### config.mk
export PLATFORM = ihp-sg13g2
export DESIGN_NAME = multi_key_event_decoder_flat
export DESIGN_NICKNAME = d
export VERILOG_FILES = /design/src/rtl/multi_key_event_decoder_if.sv /design/src/rtl/multi_key_event_decoder.sv /design/src/flat_wrapper.sv
export SDC_FILE = /design/constraint.sdc
export NUM_CORES = 1
export LEC_CHECK = 0
export BUFFER_PORTS_ARGS = -buffer_cell sg13g2_buf_2
export CORE_MARGIN = 22
export CORE_UTILIZATION = 55
export DETAILED_ROUTE_END_ITERATION = 8
export PLACE_DENSITY_LB_ADDON = 0.08
export SLEW_MARGIN = 20
export SYNTH_ARGS = -nofsm -noshare
export SYNTH_HDL_FRONTEND = slang
export SYNTH_SLANG_ARGS = --single-unit
### constraint.sdc
create_clock -name clk -period 2.4 [get_ports clk]
set_clock_uncertainty 0.05 [all_clocks]
set_input_delay 0.36 -clock clk [delete_from_list [all_inputs] [get_ports clk]]
set_output_delay 0.36 -clock clk [all_outputs]
set_load 0.05 [all_outputs]
### src/rtl/multi_key_event_decoder_if.sv
// Keyboard scan-code bus into the multi-key decoder, plus its per-key event outputs.
// master drives scan codes and the key table; slave is the decoder.
interface multi_key_event_decoder_if #(
  parameter int NUM_KEYS = 4,
  parameter int CODE_W   = 9
);
  localparam int CNT_W = $clog2(NUM_KEYS + 1);

  logic [CODE_W-1:0]          keyCode_i;
  logic                       make_i;
  logic                       brakee_i;
  logic [NUM_KEYS*CODE_W-1:0] keyTable_i;
  logic                       clearToggles_i;

  logic [NUM_KEYS-1:0]        keyIsPressed_o;
  logic [NUM_KEYS-1:0]        keyRisingEdgePulse_o;
  logic [NUM_KEYS-1:0]        keyFallingEdgePulse_o;
  logic [NUM_KEYS-1:0]        keyToggle_o;
  logic [NUM_KEYS-1:0]        keyLongPress_o;
  logic [NUM_KEYS-1:0]        keyLongHeld_o;
  logic [NUM_KEYS-1:0]        keyRepeatPulse_o;
  logic                       anyKeyPressed_o;
  logic [CNT_W-1:0]           pressedCount_o;

  modport master (
    output keyCode_i, make_i, brakee_i, keyTable_i, clearToggles_i,
    input  keyIsPressed_o, keyRisingEdgePulse_o, keyFallingEdgePulse_o, keyToggle_o,
           keyLongPress_o, keyLongHeld_o, keyRepeatPulse_o, anyKeyPressed_o, pressedCount_o
  );

  modport slave (
    input  keyCode_i, make_i, brakee_i, keyTable_i, clearToggles_i,
    output keyIsPressed_o, keyRisingEdgePulse_o, keyFallingEdgePulse_o, keyToggle_o,
           keyLongPress_o, keyLongHeld_o, keyRepeatPulse_o, anyKeyPressed_o, pressedCount_o
  );
endinterface

### src/rtl/multi_key_event_decoder.sv
// Decodes NUM_KEYS programmable scan codes into press/release/toggle/long-press events.
// Optional auto-repeat pulses are enabled by defining the macro KEY_REPEAT_EN.
module multi_key_event_decoder #(
  parameter int NUM_KEYS      = 4,
  parameter int CODE_W        = 9,
  parameter int HOLD_CYCLES   = 50,
  parameter int REPEAT_PERIOD = 25
) (
  input  logic                      clk,
  input  logic                      resetN,
  multi_key_event_decoder_if.slave  kbd
);
  localparam int CNT_W = $clog2(NUM_KEYS + 1);
  localparam int HW    = $clog2(HOLD_CYCLES + 1);
  localparam logic [HW-1:0] HOLD_LAST = HW'(HOLD_CYCLES - 1);
  localparam logic [HW-1:0] HOLD_MAX  = HW'(HOLD_CYCLES);

  localparam logic [1:0] ST_IDLE    = 2'd0;
  localparam logic [1:0] ST_PRESSED = 2'd1;
  localparam logic [1:0] ST_LONG    = 2'd2;

`ifdef KEY_REPEAT_EN
  localparam int RW = $clog2(REPEAT_PERIOD + 1);
  localparam logic [RW-1:0] RPT_LAST = RW'(REPEAT_PERIOD - 1);
`endif

  logic [NUM_KEYS-1:0] pressed_vec;
  logic [NUM_KEYS-1:0] rise_vec;
  logic [NUM_KEYS-1:0] fall_vec;
  logic [NUM_KEYS-1:0] tog_vec;
  logic [NUM_KEYS-1:0] lp_vec;
  logic [NUM_KEYS-1:0] held_vec;
  logic [NUM_KEYS-1:0] rpt_vec;
  logic [CNT_W-1:0]    count_sum;

  for (genvar gi = 0; gi < NUM_KEYS; gi++) begin : g_key
    logic [1:0]    state_q, state_d;
    logic [HW-1:0] hold_q, hold_d;
    logic          rise_q, rise_d;
    logic          fall_q, fall_d;
    logic          tog_q, tog_d;
    logic          lp_q, lp_d;
    logic          match, rel, prs;

    always_comb begin
      match   = (kbd.keyCode_i == kbd.keyTable_i[gi*CODE_W +: CODE_W]);
      // brakee has priority; make only acts on an idle key so resends never retrigger
      rel     = kbd.brakee_i && match && (state_q != ST_IDLE);
      prs     = kbd.make_i && !kbd.brakee_i && match && (state_q == ST_IDLE);
      state_d = state_q;
      hold_d  = hold_q;
      rise_d  = 1'b0;
      fall_d  = 1'b0;
      lp_d    = 1'b0;
      tog_d   = tog_q;
      if ((state_q != ST_IDLE) && (hold_q != HOLD_MAX)) begin
        hold_d = hold_q + 1'b1;
      end
      if (rel) begin
        state_d = ST_IDLE;
        fall_d  = 1'b1;
        hold_d  = '0;
      end else if (prs) begin
        state_d = ST_PRESSED;
        rise_d  = 1'b1;
        hold_d  = '0;
        tog_d   = ~tog_q;
      end else if ((state_q == ST_PRESSED) && (hold_q == HOLD_LAST)) begin
        state_d = ST_LONG;
        lp_d    = 1'b1;
      end
      if (kbd.clearToggles_i) begin
        tog_d = 1'b0;
      end
    end

    always_ff @(posedge clk or negedge resetN) begin
      if (!resetN) begin
        state_q <= ST_IDLE;
        hold_q  <= '0;
        rise_q  <= 1'b0;
        fall_q  <= 1'b0;
        tog_q   <= 1'b0;
        lp_q    <= 1'b0;
      end else begin
        state_q <= state_d;
        hold_q  <= hold_d;
        rise_q  <= rise_d;
        fall_q  <= fall_d;
        tog_q   <= tog_d;
        lp_q    <= lp_d;
      end
    end

    assign pressed_vec[gi] = (state_q != ST_IDLE);
    assign held_vec[gi]    = (state_q == ST_LONG);
    assign rise_vec[gi]    = rise_q;
    assign fall_vec[gi]    = fall_q;
    assign tog_vec[gi]     = tog_q;
    assign lp_vec[gi]      = lp_q;

`ifdef KEY_REPEAT_EN
    logic [RW-1:0] rpt_q;
    logic          rpt_pulse_q;

    always_ff @(posedge clk or negedge resetN) begin
      if (!resetN) begin
        rpt_q       <= '0;
        rpt_pulse_q <= 1'b0;
      end else if (lp_d) begin
        rpt_q       <= '0;
        rpt_pulse_q <= 1'b1;
      end else if ((state_q == ST_LONG) && (state_d == ST_LONG)) begin
        if (rpt_q == RPT_LAST) begin
          rpt_q       <= '0;
          rpt_pulse_q <= 1'b1;
        end else begin
          rpt_q       <= rpt_q + 1'b1;
          rpt_pulse_q <= 1'b0;
        end
      end else begin
        rpt_q       <= '0;
        rpt_pulse_q <= 1'b0;
      end
    end

    assign rpt_vec[gi] = rpt_pulse_q;
`else
    assign rpt_vec[gi] = 1'b0;
`endif
  end

  always_comb begin
    count_sum = '0;
    for (int i = 0; i < NUM_KEYS; i++) begin
      count_sum = count_sum + CNT_W'(pressed_vec[i]);
    end
  end

  assign kbd.keyIsPressed_o        = pressed_vec;
  assign kbd.keyRisingEdgePulse_o  = rise_vec;
  assign kbd.keyFallingEdgePulse_o = fall_vec;
  assign kbd.keyToggle_o           = tog_vec;
  assign kbd.keyLongPress_o        = lp_vec;
  assign kbd.keyLongHeld_o         = held_vec;
  assign kbd.keyRepeatPulse_o      = rpt_vec;
  assign kbd.anyKeyPressed_o       = |pressed_vec;
  assign kbd.pressedCount_o        = count_sum;
endmodule

### src/flat_wrapper.sv
// flat-port wrapper written by rule: the top's interface ports become plain ports
module multi_key_event_decoder_flat 
#(
  parameter int NUM_KEYS      = 4,
  parameter int CODE_W        = 9,
  parameter int HOLD_CYCLES   = 50,
  parameter int REPEAT_PERIOD = 25
)
  (clk, resetN, kbd_keyCode_i, kbd_make_i, kbd_brakee_i, kbd_keyTable_i, kbd_clearToggles_i, kbd_keyIsPressed_o, kbd_keyRisingEdgePulse_o, kbd_keyFallingEdgePulse_o, kbd_keyToggle_o, kbd_keyLongPress_o, kbd_keyLongHeld_o, kbd_keyRepeatPulse_o, kbd_anyKeyPressed_o, kbd_pressedCount_o);
  multi_key_event_decoder_if #(.NUM_KEYS(NUM_KEYS), .CODE_W(CODE_W)) kbd_i ();
  input  logic clk;
  input  logic resetN;
  input wire logic [$bits(kbd_i.keyCode_i)-1:0] kbd_keyCode_i;
  input wire logic [$bits(kbd_i.make_i)-1:0] kbd_make_i;
  input wire logic [$bits(kbd_i.brakee_i)-1:0] kbd_brakee_i;
  input wire logic [$bits(kbd_i.keyTable_i)-1:0] kbd_keyTable_i;
  input wire logic [$bits(kbd_i.clearToggles_i)-1:0] kbd_clearToggles_i;
  output wire logic [$bits(kbd_i.keyIsPressed_o)-1:0] kbd_keyIsPressed_o;
  output wire logic [$bits(kbd_i.keyRisingEdgePulse_o)-1:0] kbd_keyRisingEdgePulse_o;
  output wire logic [$bits(kbd_i.keyFallingEdgePulse_o)-1:0] kbd_keyFallingEdgePulse_o;
  output wire logic [$bits(kbd_i.keyToggle_o)-1:0] kbd_keyToggle_o;
  output wire logic [$bits(kbd_i.keyLongPress_o)-1:0] kbd_keyLongPress_o;
  output wire logic [$bits(kbd_i.keyLongHeld_o)-1:0] kbd_keyLongHeld_o;
  output wire logic [$bits(kbd_i.keyRepeatPulse_o)-1:0] kbd_keyRepeatPulse_o;
  output wire logic [$bits(kbd_i.anyKeyPressed_o)-1:0] kbd_anyKeyPressed_o;
  output wire logic [$bits(kbd_i.pressedCount_o)-1:0] kbd_pressedCount_o;
  assign kbd_i.keyCode_i = kbd_keyCode_i;
  assign kbd_i.make_i = kbd_make_i;
  assign kbd_i.brakee_i = kbd_brakee_i;
  assign kbd_i.keyTable_i = kbd_keyTable_i;
  assign kbd_i.clearToggles_i = kbd_clearToggles_i;
  assign kbd_keyIsPressed_o = kbd_i.keyIsPressed_o;
  assign kbd_keyRisingEdgePulse_o = kbd_i.keyRisingEdgePulse_o;
  assign kbd_keyFallingEdgePulse_o = kbd_i.keyFallingEdgePulse_o;
  assign kbd_keyToggle_o = kbd_i.keyToggle_o;
  assign kbd_keyLongPress_o = kbd_i.keyLongPress_o;
  assign kbd_keyLongHeld_o = kbd_i.keyLongHeld_o;
  assign kbd_keyRepeatPulse_o = kbd_i.keyRepeatPulse_o;
  assign kbd_anyKeyPressed_o = kbd_i.anyKeyPressed_o;
  assign kbd_pressedCount_o = kbd_i.pressedCount_o;
  multi_key_event_decoder #(.NUM_KEYS(NUM_KEYS), .CODE_W(CODE_W), .HOLD_CYCLES(HOLD_CYCLES), .REPEAT_PERIOD(REPEAT_PERIOD)) u_core (.clk(clk), .resetN(resetN), .kbd(kbd_i));
endmodule
# Yosys cells after proc, flatten, opt, wreduce, memory -nomap -nowiden

Index checks and enable logic that the tools add are counted.
W data, S select, Z words.

Bits in registers: 48
Bits in latches: 0
Memory bits (writable): 0
Memory bits (read-only): 0
Bits of input ports: 50
Memories: 0

Add/sub/neg operators: 7
Multipliers: 0
Divide/modulo/power cells: 0
$lt $le $gt $ge: 0
Equality and inequality tests: 24
Shifts and indexed selects: 0
Multiplexer cells: 60
Bitwise gates (word level): 4
Reductions and logical operators: 51

Operators with widths:

| operator              | count |
|---|---|
| $mux W6               | 12 |
| $eq A9 B9 Y1          | 4 |
| $mux W1               | 36 |
| $logic_and A1 B1 Y1   | 25 |
| $add A6 B1 Y6 const B | 4 |
| $eq A6 B6 Y1 const B  | 4 |
| $mux W2               | 12 |
| $ne A6 B6 Y1 const B  | 4 |
| $reduce_bool A3 Y1    | 8 |
| $reduce_bool A2 Y1    | 8 |
| $eq A2 B1 Y1 const B  | 4 |
| $eq A2 B2 Y1 const B  | 4 |
| $logic_not A2 Y1      | 4 |
| $ne A2 B2 Y1 const B  | 4 |
| $reduce_and A2 Y1     | 4 |
| $add A3 B1 Y3         | 2 |
| $not A1 Y1            | 4 |
| $reduce_or A4 Y1      | 1 |
| $add A1 B1 Y2         | 1 |
| $logic_not A1 Y1      | 1 |

# Logic depth before layout (Yosys ltp)

Gate-level depths: netlist of the first run.

Depth in word-level cells: 7
Mapped depth: 7
Gate-level depth less buffers: 7

# Least setup slack after synthesis of the first run

OpenSTA, ideal clock, no wires.

Kind: flip-flop to output port
Start: reg u_core.g_key[2].state_q[0]
End: out kbd_pressedCount_o[1]
Arrival: 1.599 ns
Required time: 1.990 ns
Setup slack: 0.391 ns
Cell stages (with the launch flop): 5
Path through: dfrbpq_1 > nor2_1 > buf_1 > nor4_1 > a221oi_1

Word-level cells in the longest chain between the ends: 3

Ends and longest elaborated chain:

| what                        | RTL line                       | source |
|---|---|---|
| start: declaration          | multi_key_event_decoder.sv:37  | `logic [1:0] state_q, state_d;` |
| start signal: assignment    | multi_key_event_decoder.sv:86  | `state_q <= state_d;` |
| $reduce_bool A2 Y1          | multi_key_event_decoder.sv:95  | `assign pressed_vec[gi] = (state_q != ST_IDLE);` |
| $add A3 B1 Y3 (2 in series) | multi_key_event_decoder.sv:136 | `count_sum = count_sum + CNT_W'(pressed_vec[i]);` |
| end: declaration            | flat_wrapper.sv:26             | `output wire logic [$bits(kbd_i.pressedCount_o)-1:0] kbd_pressedCount_o;` |

Every way passes these cells.

# Worst setup path in the final report of the first run

Start: reg u_core.g_key[0].state_q[0]
End: out kbd_pressedCount_o[1]

Word-level cells in the longest chain between the ends: 4

Ends and longest elaborated chain:

| what                        | RTL line |
|---|---|
| start: declaration          | multi_key_event_decoder.sv:37 |
| start signal: assignment    | multi_key_event_decoder.sv:86 |
| $reduce_bool A2 Y1          | multi_key_event_decoder.sv:95 |
| $add A1 B1 Y2               | multi_key_event_decoder.sv:136 |
| $add A3 B1 Y3 (2 in series) | multi_key_event_decoder.sv:136 |

Every way passes these cells.

==> key figures, run 1 <==
Placed design
  • Placed Area: 5650 sq um
  • HPWL Detailed: 7980 um
  • Port bufs: 77
  • Placed cells: 374
  • RePlAce Congestion: 0.619

Flow run
  • Max-cap violation count: 0

Drt
  • Drt drc: 0
  • Drt total wl: 9620 um
  • Drt first pass iters: 4
  • Avg WL per Cell: 25.1 um
  • DR iter-0 viols: 103
  • Antenna Nets Post-Route: 0
  • Vias: 2,193
  • Vias per inst: 5.73

Timing
  • Max Fclk: 582 MHz
  • Unrepaired setup endpoints after global routing: false
  • Max-fanout violation count: 0
  • # setup viols final: 0
  • Final Critical Period: 1.72 ns
  • Worst slew margin: 0.876
  • Hold Violations, Final: 0
  • Period utilisation layout: 0.716
  • Accumulated negative setup slack: 0 ns
  • Worst-Margin Slew: 0.310 ns
  • Final count of pins violating max slew: 0

Synth
  • Cell Area, Synth: 5010 sq um
  • Netlist cell types: 29
  • Mapped Cells: 304
  • Synth Register Bits: 48
  • Syn Area/Cell: 16.5 sq um
  • Sequential share of the synthesized area: 0.469
  • Synth warn: 1
  • Main flop type after synthesis: dfrbpq_1

Floorplanning
  • Die area: 19,400 sq um
  • Well Taps: 0
  • Starting Density: 0.558
  • I/O pins: 82
  • Die Y: 139 um
  • # rows: 25
  • Die Wd: 139 um
  • Core area: 8980 sq um

Finish
  • Share of cells above drive strength 1: 0.253
  • Area added between synthesis and finish: 15.4%
  • Fin cells: 383
  • ANT cells: 0
  • Final instance area: 5780 sq um
  • Filler cell count: 462
  • Nets: 435

Worst setup path
  • CP required: 1.99 ns
  • Critical Path Fanout Max: 5
  • Worst Setup End Kind: primary output
  • Worst r2r src: u_core.g_key[2].state_q[0]
  • Crit path arrival time: 1.31 ns
  • CP startpoint kind: flop
  • Crit path kind: reg2out
  • CP Launch Point: u_core.g_key[0].state_q[0]

Clock network
  • # clock sinks: 48
  • Worst-Skew Late Latency: 0.23 ns
  • Setup Fix Bufs, Post-CTS: 0
  • Clk pin slew, worst setup/hold paths: 0.05 ns
  • Hold-fix buffers at CTS: 0
  • TritonCTS clock tree: built
  • CTS-repair resized insts: 0
  • CTS Buf Count: 9
  • H-tree Lvls: 3
  • Clock buffer depth: 2
  • Root buf cell: buf_4

GRT
  • Largest net degree at the start of global routing: 9
  • Vias in the first global route: 2,334
  • Gr usage total: 0.0691
  • Antenna violations before repair: 0
  • First-pass GRT wire length: 14,700 um
  • Global route overflow: 0

Power
  • Total power: 2.29 mW
  • VDD IR-drop max: 2.71 mV
  • Pwr Density: 395 nW/um^2
  • Leakage power: 229 nW

Hold path
  • Hold Crit Start: kbd_clearToggles_i
  • HP Class: in2reg

Status
  • Outcome: completed
## cell usage after synthesis, types with 3 or more instances
cell	instances	area [sq um]
a21oi_1	11	99.8
a221oi_1	5	72.6
and2_1	5	45.4
and3_1	3	38.1
and4_1	5	72.6
buf_1	22	160
dfrbpq_1	48	2350
inv_1	13	70.8
mux2_1	4	72.6
nand2_1	24	174
nand2b_1	3	27.2
nand3_1	14	127
nand4_1	8	87.1
nor2_1	43	312
nor2_2	3	32.7
nor2b_1	5	45.4
nor3_1	7	63.5
nor4_1	4	43.5
nor4_2	4	87.1
o21ai_1	3	27.2
xnor2_1	48	697
xor2_1	13	189
## metrics by stage
step	worst slack [ns]	util	hold WS, ns
floorplan	0.391	-	0.240
global placement	0.907	0.629	0.259
detailed placement	0.860	0.629	0.270
CTS	0.663	0.644	0.233
global route	0.536	0.644	0.224
finish	0.682	0.644	0.242
## layout make-up
class / instances / area [sq um] / share of cell area
Inverter: 13 / 70.8 / 0.0122
Multi-Input combinational cell: 219 / 2410 / 0.416
Clock buffer: 9 / 131 / 0.0226
Timing Repair Buffer: 90 / 793 / 0.137
Sequential cell: 48 / 2350 / 0.407
Tie cell: 4 / 29.0 / 0.00502
## critical path, cell delays in order, from the launching register on
cell and delay, ns:
dfrbpq_1 0.23, nor2_2 0.08, buf_1 0.12, inv_1 0.11, nor2_1 0.09, nand2b_1 0.09, a221oi_1 0.16, buf_2 0.19
## routing by layer
metal	GRT usage	wire, um	share of wire	vias to the layer above
Metal5	0	0	0	-
Metal3	0.120	4730	0.49	24
Metal2	0.161	4740	0.49	985
Metal1	-	-	-	1184
Metal4	0	155	0.016	0
## report_power, final
part	total, mW	switching, mW	internal [mW]
Combinational	0.483	0.250	0.233
Clock	0.306	0.168	0.138
Sequential	1.50	0.128	1.37
Total	2.29	0.545	1.74
## state kept, by name (all words and copies together) (netlist names)
name and count:
u_core.g_key.fall_q 4, u_core.g_key.hold_q 24, u_core.g_key.lp_q 4, u_core.g_key.rise_q 4, u_core.g_key.state_q 8, u_core.g_key.tog_q 4
## worst paths after layout
| path | depth (start not counted) | slack [ns] | to |
|---|---|---|---|
| max in group asynchronous | 4 | 1.38 | u_core.g_key[0].hold_q[3] |
| min reg2reg | 2 | 0.28 | u_core.g_key[2].hold_q[0] |
| max | 7 | 0.68 | kbd_pressedCount_o[1] |
| min | 2 | 0.24 | u_core.g_key[3].tog_q |
| max reg2reg | 7 | 1.19 | u_core.g_key[2].hold_q[5] |
| min in group asynchronous | 1 | 0.28 | u_core.g_key[2].hold_q[5] |
## layout by cell type, fill, tap and decap left out
cell type	netlist	final
tielo	1	4
o21ai_1	3	3
nand3_1	14	14
buf_1	22	13
and2_1	5	5
mux2_1	4	4
nand2b_1	3	3
buf_2	0	77
nor4_2	4	4
nand4_1	8	8
a21oi_1	11	11
nor2b_1	5	5
xor2_1	13	13
nor4_1	4	4
nor3_1	7	7
nor3_2	2	2
or4_1	1	1
inv_1	13	13
dfrbpq_1	48	48
and3_1	3	3
buf_4	1	9
nor2_1	43	43
or2_1	1	1
nor2b_2	2	2
and4_1	5	5
a221oi_1	5	5
a21o_1	1	1
nor2_2	3	3
nand2_1	24	24
xnor2_1	48	48
## cells by family after synthesis
family / synth area share
AOI/OAI and AO/OA: 0.0424
xor gates and xnor gates: 0.177
buffers and inverters: 0.0489
DFF: 0.469
muxes: 0.0145
other: 0.00145
and+or+nand+nor: 0.247
Power figures use the tool's default switching activity.
==> inputs of run 2 (changes only) <==
Settings changed: CORE_UTILIZATION 55 to 49.
Clock period 2.4 ns to 1.5 ns, I/O delays scaled along.
==> run 2 against run 1 <==
Final area increased by 1.5%. Cell count increased by 1.8%. Worst hold slack got worse by 0.16 ns. Routed wire length increased by 3.5%. Worst setup slack got worse by 0.55 ns. First-iteration DRC count decreased by 7.8%. Flip-flop and latch count unchanged. Non-clock buffer count increased by 7. Clock power increased by 58%. Critical path type unchanged. Critical endpoint unchanged.
==> key figures, run 2 (synthesized netlist as in run 1, its figures left out) <==
GRT
  • Global route overflow: 0
  • Vias in the first global route: 2,452
  • Gr usage total: 0.0658
  • Antenna violations before repair: 0
  • First-pass GRT wire length: 15,600 um
  • Largest net degree at the start of global routing: 9

Power
  • Sequential share of power: 0.655
  • Clock Power Share: 0.132
  • VDD IR-drop max: 5.09 mV
  • Pwr Density: 625 nW/um^2
  • Switch Pwr: 0.873 mW
  • Leakage power: 282 nW
  • P_int: 2.80 mW
  • Comb power frac: 0.214
  • Switching share of power: 0.238

Drt
  • Avg WL per Cell: 25.5 um
  • Drt first pass iters: 4
  • Vias per inst: 5.77
  • Metal2 wire length: 4710 um
  • Vias: 2,252
  • Drt drc: 0
  • Drt total wl: 9960 um
  • Metal4 routed WL: 211 um
  • WL Metal3: 5030 um
  • Antenna Nets Post-Route: 0
  • DR iter-0 viols: 95

Status
  • Outcome: completed

Floorplanning
  • Well Taps: 0
  • I/O pins: 82
  • Die Wd: 145 um
  • Starting Density: 0.506
  • Die Y: 145 um
  • Die area: 21,100 sq um
  • # rows: 26
  • Core area: 9910 sq um

Clock network
  • Clk pin slew, worst setup/hold paths: 0.05 ns
  • H-tree Lvls: 3
  • Hold-fix buffers at CTS: 0
  • TritonCTS clock tree: built
  • # clock sinks: 48
  • CTS Buf Count: 9
  • Clock buffer depth: 2
  • Worst-Skew Late Latency: 0.23 ns
  • Root buf cell: buf_4

Finish
  • Area added between synthesis and finish: 17.2%
  • Largest registers: u_core.g_key.hold_q (24), u_core.g_key.state_q (8)
  • Final instance area: 5870 sq um
  • Core Util, Final: 0.593
  • ANT cells: 0
  • Most frequent cells in the layout: buf_2 (80), xnor2_1 (48), dfrbpq_1 (44)
  • Most common cell after layout, fill and taps aside: buf_2
  • Top reg by flops: u_core.g_key.hold_q
  • Nets: 442
  • Largest register FFs: 24
  • Share of cells above drive strength 1: 0.279

Hold path
  • HP Class: in2reg

Timing
  • Period utilisation layout: 0.910
  • Max Fclk: 733 MHz
  • Final count of pins violating max slew: 0
  • Hold Violations, Final: 0
  • # setup viols final: 0
  • Final Critical Period: 1.36 ns
  • Worst slew margin: 0.862
  • Max-fanout violation count: 0
  • Worst-Margin Slew: 0.345 ns

Placed design
  • Placed Area: 5670 sq um
  • Port bufs: 77
  • RePlAce Congestion: 0.610
  • HPWL Detailed: 8290 um

Flow run
  • Max-cap violation count: 0

Worst setup path
  • CP startpoint kind: flop
  • Max incr delay on CP: 0.22 ns
  • Crit path arrival time: 1.09 ns
  • Crit path kind: reg2out
  • Critical Path Fanout Max: 5
  • Crit-path cells: nor2_2 -> buf_1 -> o21ai_1 -> nand2b_1 -> a221oi_1 -> buf_4
  • CP required: 1.22 ns
  • Worst Setup End Kind: primary output
  • Worst path bufs/invs: 2
  • Slowest CP cell: dfrbpq_2
  • Worst path top cell family by delay: buffers and inverters
-- run 2: cell types whose count changed in the layout (fill, tap and decap cells not counted), moves of 2 or more --
| cell | before | now |
|---|---|---|
| inv_2 | 0 | 2 |
| buf_2 | 77 | 80 |
| dfrbpq_2 | 0 | 4 |
| dfrbpq_1 | 48 | 44 |
| buf_1 | 13 | 16 |
| inv_1 | 13 | 11 |
-- run 2: area by class of cell --
type	instances	area, sq um
Sequential cell	48	2360
Fill cell	527	4040
Multi-Input combinational cell	219	2420
Clock buffer	9	131
Inverter	13	74.4
Tie cell	4	29.0
Timing Repair Buffer	97	856
-- run 2: power by group through the flow --
stage	registers [mW]	clock network, mW	logic, mW
3_3_place_gp	2.42	0	0.756
6_report	2.40	0.483	0.785
4_1_cts	2.40	0.500	0.788
3_5_place_dp	2.42	0	0.776
5_1_grt	2.44	0.542	0.880
2_1_floorplan	2.37	0	0.586
-- run 2: path summary, 6_finish.rpt --
path,startpoint,to,slack [ns],cells after the start
max,u_core.g_key[1].state_q[0],kbd_pressedCount_o[1],0.14,6
max reg2reg,u_core.g_key[1].state_q[0],u_core.g_key[1].hold_q[4],0.31,7
min reg2reg,u_core.g_key[2].tog_q,u_core.g_key[2].tog_q,0.28,2
min,kbd_clearToggles_i,u_core.g_key[2].tog_q,0.09,2
max in group asynchronous,resetN,u_core.g_key[2].state_q[1],0.83,3
min in group asynchronous,resetN,u_core.g_key[1].hold_q[3],0.18,1
-- run 2: what timing repair did --
item / CTS / global route
hold endpoints to repair: 0 / 0
setup buffers: 3 / 4
pin swaps: 1 / 3
setup endpoints to repair: 1 / 2
resized for setup: 0 / 6
-- run 2: metrics by stage --
stage               power, mW  setup TNS [ns]  cells  hold WS (ns)  setup slack [ns]
CTS                      3.69               0    386        0.0810            0.0124
floorplan                2.96               0    307         0.231            0.0459
global placement         3.17               0    374         0.262             0.195
detailed placement       3.20               0    374         0.267             0.151
global route             3.86         -0.0123    390        0.0672           -0.0123
finish                   3.67               0    390        0.0855             0.135
-- run 2: layer usage --
layer	vias up	track usage	part of all wire
Metal1	1206	-	-
Metal5	-	0	0
Metal2	1017	0.147	0.47
Metal4	0	0	0.021
Metal3	29	0.119	0.51
